File: config.mk
export PLATFORM = ihp-sg13g2
export DESIGN_NAME = midi_voice_allocator
export DESIGN_NICKNAME = d
export VERILOG_FILES = /design/src/rtl/midi_voice_allocator.sv
export SDC_FILE = /design/constraint.sdc
export NUM_CORES = 1
export LEC_CHECK = 0
export BUFFER_PORTS_ARGS = -buffer_cell sg13g2_buf_2
export CAP_MARGIN = 0
export CORE_MARGIN = 20
export CORE_UTILIZATION = 56
export CTS_BUF_LIST = sg13g2_buf_16
export DETAILED_ROUTE_END_ITERATION = 10
export PLACE_DENSITY = 0.82
export SLEW_MARGIN = 20
export SYNTH_ARGS = -nofsm -noshare
export SYNTH_HDL_FRONTEND = slang
export SYNTH_SLANG_ARGS = --single-unit
File: constraint.sdc
create_clock -name clk -period 1.6 [get_ports clk]
set_input_delay 0.16 -clock clk [delete_from_list [all_inputs] [get_ports clk]]
set_output_delay 0.16 -clock clk [all_outputs]
set_load 0.005 [all_outputs]
File: src/rtl/midi_voice_allocator.sv
// MIDI byte-stream parser and voice-slot allocator (note on/off, all-notes-off, round-robin steal).
// Latency: slot outputs and event_strobe update one clock after the edge that takes the completing byte.
// Backpressure: none; one byte per clock is accepted whenever midi_valid is high.
module midi_voice_allocator #(
    parameter int NUM_VOICES     = 4,
    parameter int AMPLITUDE_BITS = 8,
    parameter int MIDI_CHANNEL   = 0,
    parameter int OMNI           = 0
) (
    input  logic                                 clk,
    input  logic                                 rst_n,
    input  logic [7:0]                           midi_byte,
    input  logic                                 midi_valid,
    output logic [NUM_VOICES-1:0]                voice_enable,
    output logic [8*NUM_VOICES-1:0]              voice_note,
    output logic [AMPLITUDE_BITS*NUM_VOICES-1:0] voice_amplitude,
    output logic                                 event_strobe
);
    localparam int SPW = (NUM_VOICES > 1) ? $clog2(NUM_VOICES) : 1;

    typedef enum logic [1:0] {IDLE, DATA1, DATA2} state_t;
    typedef enum logic [1:0] {EV_ON, EV_OFF, EV_ALL_OFF} ev_kind_t;

    state_t                    state, state_nxt;
    logic [7:0]                status, status_nxt;
    logic [6:0]                d1, d1_nxt;
    logic                      chan_ok;

    logic                      ev_vld, ev_vld_nxt;
    ev_kind_t                  ev_kind, ev_kind_nxt;
    logic [6:0]                ev_note, ev_note_nxt;
    logic [6:0]                ev_vel, ev_vel_nxt;

    logic [NUM_VOICES-1:0]     en_q, en_nxt;
    logic [6:0]                note_q   [NUM_VOICES];
    logic [6:0]                note_nxt [NUM_VOICES];
    logic [AMPLITUDE_BITS-1:0] amp_q    [NUM_VOICES];
    logic [AMPLITUDE_BITS-1:0] amp_nxt  [NUM_VOICES];
    logic [SPW-1:0]            steal_ptr, steal_ptr_nxt;
    logic                      strobe_nxt;

    logic                      hit, free;
    logic [SPW-1:0]            hit_idx, free_idx;
    logic [AMPLITUDE_BITS-1:0] ev_amp;

    assign chan_ok = (OMNI != 0) || (status[3:0] == 4'(MIDI_CHANNEL));

    // Parser: running status is valid exactly when state is not IDLE.
    always_comb begin
        state_nxt   = state;
        status_nxt  = status;
        d1_nxt      = d1;
        ev_vld_nxt  = 1'b0;
        ev_kind_nxt = EV_ON;
        ev_note_nxt = d1;
        ev_vel_nxt  = midi_byte[6:0];
        if (midi_valid) begin
            if (midi_byte >= 8'hF8) begin
                state_nxt = state;
            end else if (midi_byte >= 8'hF0) begin
                state_nxt  = IDLE;
                status_nxt = 8'h00;
            end else if (midi_byte[7]) begin
                state_nxt  = DATA1;
                status_nxt = midi_byte;
            end else begin
                case (state)
                    DATA1: begin
                        d1_nxt = midi_byte[6:0];
                        if (status[7:4] == 4'hC || status[7:4] == 4'hD)
                            state_nxt = DATA1;
                        else
                            state_nxt = DATA2;
                    end
                    DATA2: begin
                        state_nxt = DATA1;
                        if (chan_ok) begin
                            if (status[7:4] == 4'h9 && midi_byte[6:0] != 7'd0) begin
                                ev_vld_nxt  = 1'b1;
                                ev_kind_nxt = EV_ON;
                            end else if (status[7:4] == 4'h9 || status[7:4] == 4'h8) begin
                                ev_vld_nxt  = 1'b1;
                                ev_kind_nxt = EV_OFF;
                            end else if (status[7:4] == 4'hB && d1 == 7'd123) begin
                                ev_vld_nxt  = 1'b1;
                                ev_kind_nxt = EV_ALL_OFF;
                            end
                        end
                    end
                    default: state_nxt = IDLE;
                endcase
            end
        end
    end

    assign ev_amp = AMPLITUDE_BITS'({ev_vel, ev_vel[6]});

    // Slot update: descending scans leave the lowest matching index.
    always_comb begin
        en_nxt        = en_q;
        note_nxt      = note_q;
        amp_nxt       = amp_q;
        steal_ptr_nxt = steal_ptr;
        strobe_nxt    = 1'b0;
        hit           = 1'b0;
        free          = 1'b0;
        hit_idx       = '0;
        free_idx      = '0;
        for (int i = NUM_VOICES - 1; i >= 0; i--) begin
            if (en_q[i] && note_q[i] == ev_note) begin
                hit     = 1'b1;
                hit_idx = SPW'(i);
            end
            if (!en_q[i]) begin
                free     = 1'b1;
                free_idx = SPW'(i);
            end
        end
        if (ev_vld) begin
            case (ev_kind)
                EV_ON: begin
                    strobe_nxt = 1'b1;
                    if (hit) begin
                        amp_nxt[hit_idx] = ev_amp;
                    end else if (free) begin
                        note_nxt[free_idx] = ev_note;
                        amp_nxt[free_idx]  = ev_amp;
                        en_nxt[free_idx]   = 1'b1;
                    end else begin
                        note_nxt[steal_ptr] = ev_note;
                        amp_nxt[steal_ptr]  = ev_amp;
                        steal_ptr_nxt = (steal_ptr == SPW'(NUM_VOICES - 1)) ? '0 : steal_ptr + 1'b1;
                    end
                end
                EV_OFF: begin
                    for (int i = 0; i < NUM_VOICES; i++) begin
                        if (en_q[i] && note_q[i] == ev_note) begin
                            en_nxt[i]  = 1'b0;
                            strobe_nxt = 1'b1;
                        end
                    end
                end
                EV_ALL_OFF: begin
                    strobe_nxt = |en_q;
                    en_nxt     = '0;
                end
                default: strobe_nxt = 1'b0;
            endcase
        end
    end

    always_ff @(posedge clk or negedge rst_n) begin
        if (!rst_n) begin
            state        <= IDLE;
            status       <= 8'h00;
            d1           <= 7'd0;
            ev_vld       <= 1'b0;
            ev_kind      <= EV_ON;
            ev_note      <= 7'd0;
            ev_vel       <= 7'd0;
            en_q         <= '0;
            steal_ptr    <= '0;
            event_strobe <= 1'b0;
            for (int i = 0; i < NUM_VOICES; i++) begin
                note_q[i] <= '0;
                amp_q[i]  <= '0;
            end
        end else begin
            state        <= state_nxt;
            status       <= status_nxt;
            d1           <= d1_nxt;
            ev_vld       <= ev_vld_nxt;
            ev_kind      <= ev_kind_nxt;
            ev_note      <= ev_note_nxt;
            ev_vel       <= ev_vel_nxt;
            en_q         <= en_nxt;
            steal_ptr    <= steal_ptr_nxt;
            event_strobe <= strobe_nxt;
            note_q       <= note_nxt;
            amp_q        <= amp_nxt;
        end
    end

    always_comb begin
        voice_enable = en_q;
        for (int i = 0; i < NUM_VOICES; i++) begin
            voice_note[8*i +: 8]                           = {1'b0, note_q[i]};
            voice_amplitude[AMPLITUDE_BITS*i +: AMPLITUDE_BITS] = amp_q[i];
        end
    end
endmodule

After elaboration in Yosys (flattened, before gate mapping). Index checks and enable logic that the tools add are counted.

$add $sub $neg: 1. $lt $le $gt $ge: 10. Equal/unequal tests: 21. Muxes and demuxes: 74. Bitwise logic cells: 9. Reductions and logical operators: 28.

Operators with widths (number): 32-bit bitwise mux (3); 32-bit 2-to-1 mux (2); 28-bit bitwise mux (2); 8-bit demux with 2-bit select (3); 2-bit 2-to-1 mux (21); 8-bit 2-to-1 mux (5); 7-bit demux with 2-bit select (2); 7-bit == test (4); 28-bit 2-to-1 mux (1); 1-bit 2-to-1 mux (27); 5-bit AND reduction (5); 4-bit == test (second input constant) (5); 8-bit greater-or-equal comparator (second input constant) (2); 7-bit 2-to-1 mux (2); 2-bit != test (second input constant) (6); 4-bit one-hot mux with 3 select lines (1); 1-bit logical AND (10); 3-bit greater-or-equal comparator (second input constant) (3); 3-bit by 1-bit less-than comparator with 1-bit output (second input constant) (3); 2-bit inverter with 3-bit output (3); 4-bit 2-to-1 mux (2); 7-bit == test (second input constant) (1); 7-bit nonzero test (1); 2-bit == test (second input constant) (3); 18 further kinds (26).

Register bits: 101. Input bits: 11. Output and inout bits: 69. Word-level logic and storage cells: 164.

Logic depth before layout (Yosys ltp). Gate-level depths: netlist (run 1).

Depth in word-level cells: 13. Gate-level depth with buffers: 9. Depth with buffers taken out: 6.

Worst setup path before layout (run 1). No wires, ideal clock.

Path type: flip-flop to flip-flop. Start: register ev_note[4]. End: register note_q (netlist bit voice_note[4]). Library setup time: 0.123 ns. Data arrival time: 1.155 ns. Required time: 1.477 ns. Path slack: 0.322 ns. Cell stages (with the launch flop): 10. Path buffers: 3. Period minus slack after synthesis: 1.278 ns. Cell sequence: dfrbpq_1 -> buf_16 -> xor2_1 -> nor4_2 -> nand2_2 -> and4_1 -> buf_8 -> nand3_1 -> buf_8 -> mux2_2.

Longest elaborated chain between the ends: 8. Elaborated cells on any way between the ends: 17. Those cells by class: eq/ne (4); mux (7); bitwise (1); reduce/logical (5).

RTL lines: start, declared (RTL line 31) `logic [6:0] ev_note, ev_note_nxt;`; start signal, assigned (RTL line 174) `ev_note <= ev_note_nxt;`; 7-bit == test (RTL line 110) `if (en_q[i] && note_q[i] == ev_note) begin`; 1-bit logical AND (RTL line 110); 1-bit 2-to-1 mux (4 in series) (RTL line 110); 1-bit inverter (no source line); 3-bit AND reduction (no source line); end signal, assigned (RTL line 179) `note_q <= note_nxt;`; end, declared (RTL line 35) `logic [6:0] note_q [NUM_VOICES];`.

Several ways; a longest one is shown, not always the timed one. A chain may end at the register's enable or synchronous reset.

Worst setup path in the final report (run 1).
Start: register ev_note[6]. End: register amp_q (netlist bit voice_amplitude[20]).

Longest elaborated chain between the ends: 13. Elaborated cells on any way between the ends: 24. Those cells by class: order compare (2); eq/ne (4); mux (12); bitwise (1); reduce/logical (5).

RTL lines: 7-bit == test (RTL line 110); 1-bit logical AND (RTL line 110); 2-bit 2-to-1 mux (4 in series) (RTL line 110); 2-bit inverter with 3-bit output (implied by the code) (RTL line 124) `amp_nxt[hit_idx] = ev_amp;`; 3-bit greater-or-equal comparator (implied by the code) or 3-bit by 1-bit less-than comparator with 1-bit output (tied branches) (RTL line 124); 1-bit logical AND (implied by the code) (RTL line 124); 8-bit 2-to-1 mux (implied by the code) (RTL line 124); 8-bit demux with 2-bit select (RTL line 124); 32-bit bitwise mux (RTL line 124); 32-bit 2-to-1 mux (*) (RTL line 123) `if (hit) begin`; end signal, assigned (RTL line 180) `amp_q <= amp_nxt;`; end, declared (RTL line 37) `logic [AMPLITUDE_BITS-1:0] amp_q [NUM_VOICES];`.

Mark *: on every way between the ends. The rest lies on a longest branch, timed or not.

==> flow_summary.json, run 1 <==
{
  "status": "finished with violations",
  "violations": "fanout limit",
  "finalNonFillerCells": 464,
  "grt_pass1_wl_mm": 22.20,
  "die_area_mm2": 0.02548,
  "avgRoutedWirePerCell_um": 30.64,
  "grt_pass1_vias": 3128,
  "crit_required_ns": 1.70,
  "pin_count": 80,
  "holdPathEnd": "ev_vel[1]",
  "r2r_cells": 7,
  "min_path_type": "primary input to register",
  "dr.pass1.iters": 4,
  "slew_viol_final": 0,
  "routed_wl_mm": 14.22,
  "fin_crit_sh_pct": 92.95,
  "yosysWarnings": 1,
  "dp.final_hpwl_mm": 10.63,
  "cp_max_fo": 7,
  "gp_congestion": 0.5389,
  "synth-seq-area-share_pct": 59.29,
  "dp_cells": 427,
  "cts_tree": "built",
  "stdcell_area_mm2": 0.009480,
  "ys.flop_type": "dfrbpq_1",
  "die_h_um": 159.6,
  "fin_crit_ns": 1.487,
  "vias": 2937,
  "synth_cells": 346,
  "hold_viol": 0,
  "crit_buf_inv": 1,
  "tightest_slew_ns": 0.3820,
  "place_area_mm2": 0.008539,
  "htreeDepth": 4,
  "port_buffers": 75,
  "power.density_mw_per_mm2": 673.6,
  "max_stage_delay_ns": 0.27,
  "synth_area_mm2": 0.008014,
  "worstPathCellList": "xor2_1 -> nor4_2 -> nand2_2 -> nand3_1 -> buf_1 -> a21o_1 -> mux2_1",
  "layout-drive-gt1-share_pct": 25.65,
  "nets": 462,
  "initial_core_util_pct": 59.37,
  "cts_buffers": 17,
  "maxCapViolations": 0,
  "crit_type": "register to register",
  "antenna_found_initial": 0,
  "max_slew_margin_pct": 84.76,
  "cp.arrival_ns": 1.58,
  "clk_pin_slew_ns": 0.02,
  "vias_per_cell": 6.330,
  "p_total_w": 0.006386,
  "setup_tns_ns": 0,
  "grt_max_degree": 17,
  "ctsRootBufferMaster": "buf_16",
  "cts_sinks": 97,
  "worstSkewPairLatency_ns": 0.22,
  "initialDrtViolationCount": 159,
  "r2r_slack_ns": 0.11,
  "critPathTopFamily": "simple AND/OR/NAND/NOR gates",
  "start_kind": "register",
  "fmax_mhz": 672.4,
  "n_antenna_cell": 0,
  "clockBufferDepth": 2,
  "overflow": 0,
  "synthDistinctLibCells": 32,
  "synth-seq-cells": 97,
  "vdd_drop_max_v": 0.009293,
  "r2r_end": "voice_amplitude[20]",
  "hp-start": "midi_byte[1]",
  "die_w_um": 159.6,
  "whs_path_depth": 1,
  "leakagePower_nw": 328.5,
  "r2r-start": "ev_note[6]",
  "drc": 0,
  "slowest_stage": "dfrbpq_1",
  "area_growth_pct": 18.29,
  "drv_fanout": 1,
  "ant_nets": 0,
  "std_cell_rows": 30,
  "tap_cells": 0,
  "coreArea_mm2": 0.01350,
  "finClkSkew_ns": 0.008948,
  "setup_violations": 0,
  "avgSynthCellArea_um2": 23.16,
  "grt_usage_pct": 7.729,
  "utilization_pct": 70.23,
  "critPathCaptureType": "register"
}
==> synth_stat cells, drive strengths merged, types with 3 or more instances <==
master / n / share of area [%]
a21o: 3 / 0.48
a21oi: 10 / 1.2
buf: 27 / 5.2
dfrbpq: 97 / 59
inv: 18 / 1.2
mux2: 64 / 15
nand2: 14 / 1.4
nand3: 16 / 1.8
nand3b: 4 / 0.63
nand4: 6 / 0.82
nor2: 6 / 0.54
nor2b: 5 / 0.57
nor3: 6 / 0.77
nor4: 14 / 3.0
o21ai: 17 / 1.9
xor2: 29 / 5.3
==> worst max path at each step <==
stage                           from             endpoint  cells past startpoint
final                     ev_note[6]  voice_amplitude[20]                      7
after global routing      ev_note[0]   voice_amplitude[9]                      8
after CTS                 ev_note[3]  voice_amplitude[30]                      5
after detailed placement  ev_note[3]        voice_note[4]                      6
after global placement    ev_note[2]        voice_note[4]                      6
after floorplan           ev_note[4]        voice_note[4]                      9
==> sequential cells by signal, summed over array words and instances, names as in the netlist <==
name	count
status	8
steal_ptr	2
ev_kind	2
d1	7
ev_vel	7
state	2
voice_amplitude	28
event_strobe	1
ev_note	7
voice_note	28
voice_enable	4
ev_vld	1
==> layout make-up <==
| cell class | count | area (um^2) |
|---|---|---|
| Fill cell | 560 | 4019 |
| Sequential cell | 97 | 4759 |
| Multi-Input combinational cell | 203 | 2743 |
| Tie cell | 4 | 29.03 |
| Clock inverter | 15 | 81.65 |
| Timing Repair Buffer | 110 | 997.9 |
| Clock buffer | 17 | 771.1 |
| Inverter | 18 | 97.98 |
==> metrics by stage <==
stage                     hold slack, ns  setup WS [ns]
after floorplan                   0.1922         0.3216
after global placement            0.2168       -0.05397
after detailed placement          0.2141       -0.06150
after CTS                        0.04212        0.04625
after global routing             0.04566      -0.009478
final                            0.06395         0.1128
==> cells in the final DEF, fill, tap and decap left out, types with 6 or more instances in the layout <==
| master | synthesis | routed |
|---|---|---|
| buf_2 | 5 | 76 |
| buf_16 | 1 | 17 |
| nor4_1 | 6 | 6 |
| nand2_1 | 10 | 10 |
| nand3_1 | 16 | 16 |
| xor2_1 | 29 | 29 |
| nand4_1 | 6 | 6 |
| nor4_2 | 8 | 8 |
| dfrbpq_1 | 97 | 93 |
| inv_1 | 18 | 33 |
| nor2_1 | 6 | 6 |
| a21oi_1 | 9 | 9 |
| o21ai_1 | 17 | 17 |
| buf_1 | 10 | 28 |
| mux2_1 | 62 | 62 |
==> routing by layer <==
| layer | part of all wire [%] | GRT usage [%] | wire length, um | vias to the layer above |
|---|---|---|---|---|
| Metal1 | - | - | - | 1489 |
| Metal2 | 53 | 19.04 | 7537 | 1352 |
| Metal3 | 44 | 12.26 | 6198 | 94 |
| Metal4 | 3.2 | 0.4255 | 452 | 2 |
| Metal5 | 0.20 | 0 | 28 | - |
==> repair_timing <==
item,4_1_cts,5_1_grt
hold buffers,0,0
setup buffers,3,2
setup endpoints to repair,15,30
pin swaps,0,1
cloned,0,0
gates resized for setup,0,4
==> report_power, final <==
group	total [W]	switching, W	internal [W]
combinational	0.000403	0.000204	0.000199
sequential	0.00369	0.000162	0.00353
clock	0.00229	0.000731	0.00156
total	0.00639	0.00110	0.00529
==> kinds of logic (layout without fill, tap and decap cells) <==
| kind of cell | Yosys count | count (layout) | synth area share [%] |
|---|---|---|---|
| xor gates and xnor gates | 30 | 30 | 5.434 |
| AOI/OAI and AO/OA | 32 | 32 | 3.870 |
| muxes | 64 | 64 | 14.53 |
| other | 1 | 4 | 0.09056 |
| buffers and inverters | 45 | 160 | 6.384 |
| DFF | 97 | 97 | 59.29 |
| and+or+nand+nor | 77 | 77 | 10.39 |
(Power assumes the default switching activity.)
==> run 2, diff against run 1 <==
CORE_ASPECT_RATIO = 2   (was default)
==> flow_summary.json, run 2 (synthesized netlist as in run 1, its figures left out) <==
{
  "status": "finished with violations",
  "violations": "fanout limit",
  "place_area_mm2": 0.008555,
  "std_cell_rows": 44,
  "die_h_um": 209.2,
  "cts_tree": "built",
  "wl_metal4_um": 708,
  "r2r_slack_ns": 0.09,
  "dr.pass1.iters": 4,
  "max_slew_margin_pct": 88.23,
  "area_growth_pct": 18.61,
  "vias": 3020,
  "vias_per_cell": 6.439,
  "p_total_w": 0.006383,
  "cts_buffers": 17,
  "mostFrequentLayoutCell": "dfrbpq_1",
  "fmax_mhz": 662.6,
  "routed_wl_mm": 14.41,
  "setup_violations": 0,
  "initialDrtViolationCount": 191,
  "min_path_type": "primary input to register",
  "whs_path_depth": 1,
  "regArea_mm2": 0.004761,
  "leakagePower_nw": 361.2,
  "dr_wl_metal3_mm": 5.608,
  "grt_max_degree": 17,
  "tightest_slew_ns": 0.2952,
  "cts_sinks": 97,
  "finClkSkew_ns": 0.01021,
  "power.density_mw_per_mm2": 671.5,
  "drc": 0,
  "slew_viol_final": 0,
  "crit_path_end": "voice_note[12]",
  "worstSetupStartpoint": "ev_note[5]",
  "fin_crit_ns": 1.509,
  "wl_metal2_mm": 8.091,
  "place_ws_ns": -0.02099,
  "fillers": 582,
  "r2r-start": "ev_note[5]",
  "clk_pin_slew_ns": 0.02,
  "drv_fanout": 1,
  "grt_usage_pct": 7.777,
  "r2r_end": "voice_note[12]",
  "worstSkewPairLatency_ns": 0.22,
  "initial_core_util_pct": 57.36,
  "intPower_w": 0.005294,
  "pwr-share-clk_pct": 35.6,
  "ant_nets": 0,
  "pwr-share-seq_pct": 58.1,
  "tap_cells": 0,
  "cp.arrival_ns": 1.61,
  "cp_max_fo": 7,
  "port_buffers": 75,
  "stdcell_area_mm2": 0.009506,
  "grt_pass1_vias": 3111,
  "ctsRootBufferMaster": "buf_16",
  "crit_type": "register to register",
  "hold_ws_ns": 0.07007,
  "die_w_um": 124.6,
  "clockBufferDepth": 2,
  "max_stage_delay_ns": 0.30,
  "overflow": 0,
  "n_antenna_cell": 0,
  "r2r_cells": 8,
  "antenna_found_initial": 0,
  "worst_slack_ns": 0.09075,
  "htreeDepth": 4,
  "grt_pass1_wl_mm": 22.16,
  "layout-drive-gt1-share_pct": 25.80,
  "avgRoutedWirePerCell_um": 30.72,
  "dp.final_hpwl_mm": 11.18,
  "maxCapViolations": 0,
  "gp_congestion": 0.5580,
  "vdd_drop_max_v": 0.008695,
  "start_kind": "register",
  "worstPathCellList": "xor2_1 -> nor4_2 -> nand2_2 -> and4_1 -> buf_1 -> nand3_1 -> buf_2 -> mux2_2",
  "coreArea_mm2": 0.01397,
  "critPathCaptureType": "register",
  "pin_count": 80,
  "die_area_mm2": 0.02606,
  "p_comb_share_pct": 6.3,
  "crit_required_ns": 1.70,
  "p_sw_w": 0.001088,
  "slowest_stage": "dfrbpq_1",
  "swShare_pct": 17.04,
  "hold_viol": 0,
  "multiInputGateArea_mm2": 0.002743,
  "final_cell_mix": "dfrbpq_1 (92), buf_2 (78), mux2_1 (62)",
  "fin_crit_sh_pct": 94.33,
  "utilization_pct": 68.04,
  "nets": 467
}
==> run 2: cell count changes in the layout (fill, tap and decap cells not counted), sizes merged <==
cell | before | now
buf | 127 | 132
==> run 2: power by group through the flow <==
stage / clock [W] / combinational [W] / sequential, W
global placement: 0 / 0.000390 / 0.00372
CTS: 0.00231 / 0.000402 / 0.00370
detailed placement: 0 / 0.000398 / 0.00373
global route: 0.00239 / 0.000439 / 0.00373
floorplan: 0 / 0.000461 / 0.00361
finish: 0.00227 / 0.000403 / 0.00371
==> run 2: per-stage QoR <==
step	cells	setup TNS, ns
floorplan	349	0
finish	469	0
global placement	431	-0.002766
CTS	467	0
global route	469	-0.005347
detailed placement	431	-0.08193
==> run 2: layer usage <==
metal / share of wire, % / track usage, %
Metal3: 39 / 10.89
Metal5: 0 / 0
Metal2: 56 / 21.25
Metal4: 4.9 / 0.2300
==> run 2: worst min path at each step <==
stage                     slack (ns)         end    startpoint
after floorplan                 0.19   ev_vel[0]  midi_byte[0]
after global placement          0.22  ev_note[1]         d1[1]
after detailed placement        0.22  ev_note[1]         d1[1]
after CTS                       0.05   ev_vel[2]  midi_byte[2]
after global routing            0.05   ev_vel[3]  midi_byte[3]
final                           0.07   ev_vel[2]  midi_byte[2]
==> run 2: critical path, delay by kind of cell (launching register included) <==
family / cells / cell delay, ns
buffers and inverters: 2 / 0.25
and+or+nand+nor: 4 / 0.51
DFF: 1 / 0.30
xor gates and xnor gates: 1 / 0.13
muxes: 1 / 0.20
==> run 2: layout make-up <==
cell class                 count  share of cell area [%]
multi-input combinational    203                   28.86
timing repair buffer         115                   10.75
clock inverter                15                  0.8589
inverter                      18                   1.031
sequential                    97                   50.09
tie                            4                  0.3054
clock buffer                  17                   8.112
==> run 2: what timing repair did <==
item                       4_1_cts  5_1_grt
setup buffers                    4        2
pin swaps                        1        1
setup endpoints to repair       18       35
gates resized for setup          0        5
hold buffers                     0        0
==> run 3, diff against run 2 <==
CORE_UTILIZATION = 60   (was 56)
CTS_BUF_LIST = default   (was sg13g2_buf_16)
PLACE_DENSITY = 0.87   (was 0.82)
clock period = 2 ns   (was 1.6 ns; I/O delays follow)
==> flow_summary.json, run 3 (synthesized netlist as in run 1, its figures left out) <==
{
  "swShare_pct": 17.02,
  "crit_required_ns": 2.17,
  "coreArea_mm2": 0.01288,
  "dr.pass1.iters": 4,
  "area_growth_pct": 16.14,
  "antenna_found_initial": 0,
  "leakagePower_nw": 302.6,
  "drv_fanout": 1,
  "fmax_mhz": 579.6,
  "vdd_drop_max_v": 0.003992,
  "pin_count": 80,
  "finClkSkew_ns": 0.007926,
  "fin_crit_ns": 1.725,
  "min_path_type": "primary input to register",
  "grt_pass1_wl_mm": 22.43,
  "cp.arrival_ns": 1.90,
  "cts_sinks": 97,
  "htreeDepth": 4,
  "pwr-share-seq_pct": 58.6,
  "crit_type": "register to register",
  "p_sw_w": 0.0008585,
  "power.density_mw_per_mm2": 541.9,
  "n_antenna_cell": 0,
  "rsz0062_at_grt": "false",
  "setup_violations": 0,
  "grt_usage_pct": 8.553,
  "cts_tree": "built",
  "port_buffers": 75,
  "post_cts_resize_count": 0,
  "critPathCaptureType": "register",
  "p_comb_share_pct": 6.0,
  "slowest_stage": "nand3_1",
  "ant_nets": 0,
  "violations": "fanout limit",
  "mostFrequentLayoutCell": "dfrbpq_1",
  "cts_buffers": 17,
  "fin_crit_sh_pct": 86.27,
  "std_cell_rows": 42,
  "grt_pass1_vias": 2973,
  "hold_viol": 0,
  "vias": 2994,
  "wl_metal4_mm": 1.200,
  "wl_metal2_mm": 8.367,
  "maxCapViolations": 0,
  "dp.final_hpwl_mm": 11.69,
  "initial_core_util_pct": 62.23,
  "grt_max_degree": 17,
  "tap_cells": 0,
  "layout-drive-gt1-share_pct": 23.84,
  "finalNonFillerCells": 453,
  "dr_wl_metal3_mm": 5.287,
  "tightest_slew_ns": 0.4822,
  "overflow": 0,
  "initialDrtViolationCount": 132,
  "max_stage_delay_ns": 0.40,
  "worstSkewPairLatency_ns": 0.30,
  "cts_setup_buffers": 0,
  "worstPathCellList": "xor2_1 -> nor4_2 -> nand2_2 -> and4_1 -> nand3_1 -> mux2_2",
  "clk_pin_slew_ns": 0.03,
  "utilization_pct": 72.27,
  "vias_per_cell": 6.609,
  "clockBufferDepth": 2,
  "intPower_w": 0.004185,
  "ctsHoldBuffers": 0,
  "die_area_mm2": 0.02476,
  "fillers": 507,
  "start_kind": "register",
  "gp_congestion": 0.5471,
  "die_h_um": 203.4,
  "routed_wl_mm": 14.86,
  "max_slew_margin_pct": 80.77,
  "avgRoutedWirePerCell_um": 32.81,
  "status": "finished with violations",
  "final_cell_mix": "dfrbpq_1 (97), buf_2 (75), mux2_1 (62)",
  "slew_viol_final": 0,
  "setup_tns_ns": 0,
  "pwr-share-clk_pct": 35.4,
  "cp_max_fo": 8,
  "crit_buf_inv": 0,
  "drc": 0,
  "dp_cells": 421,
  "die_w_um": 121.7,
  "nets": 451,
  "critPathTopFamily": "simple AND/OR/NAND/NOR gates",
  "ctsRootBufferMaster": "buf_8"
}
==> run 3: layer usage <==
metal | track usage [%] | share of wire (%) | vias to the layer above
Metal1 | - | - | 1470
Metal2 | 23.94 | 56 | 1370
Metal3 | 10.63 | 36 | 152
Metal4 | 1.037 | 8.1 | 2
Metal5 | 0 | 0.034 | -
==> run 3: worst paths after layout <==
check                             start            endpoint  slack [ns]  depth (start not counted)
hold reg to reg                   d1[2]          ev_note[2]        0.22                          0
setup reg to reg             ev_note[2]       voice_note[4]        0.27                          6
setup / recovery             ev_note[2]       voice_note[4]        0.27                          6
hold / removal             midi_byte[2]           ev_vel[2]        0.03                          1
min in group asynchronous         rst_n  voice_amplitude[4]        0.26                          2
max in group asynchronous         rst_n           status[4]        1.35                          3
==> run 3: area by class of cell <==
type                       count  area [um^2]  share of cell area [%]
clock buffer                  17        749.3                   8.051
clock inverter                15        81.65                  0.8772
inverter                      18        97.98                   1.053
multi-input combinational    203         2743                   29.47
sequential                    97         4752                   51.05
tie                            4        29.03                  0.3119
timing repair buffer          99        854.6                   9.181
==> run 3: power by group through the flow <==
stage / sequential, W / clock [W] / combinational, W
floorplan: 0.00289 / 0 / 0.000368
global placement: 0.00297 / 0 / 0.000287
detailed placement: 0.00298 / 0 / 0.000299
CTS: 0.00296 / 0.00181 / 0.000302
global route: 0.00297 / 0.00188 / 0.000328
finish: 0.00296 / 0.00179 / 0.000302
==> run 3: metrics by stage <==
stage / worst slack (ns) / instance area (um^2) / total power (W) / hold WS, ns
2_1_floorplan: 0.7216 / 8036 / 0.003256 / 0.2005
3_3_place_gp: 0.3592 / 8477 / 0.003261 / 0.2170
3_5_place_dp: 0.3095 / 8477 / 0.003278 / 0.2163
4_1_cts: 0.2790 / 9308 / 0.005067 / 0.01546
5_1_grt: 0.1722 / 9308 / 0.005179 / 0.007247
6_report: 0.2746 / 9308 / 0.005044 / 0.02681
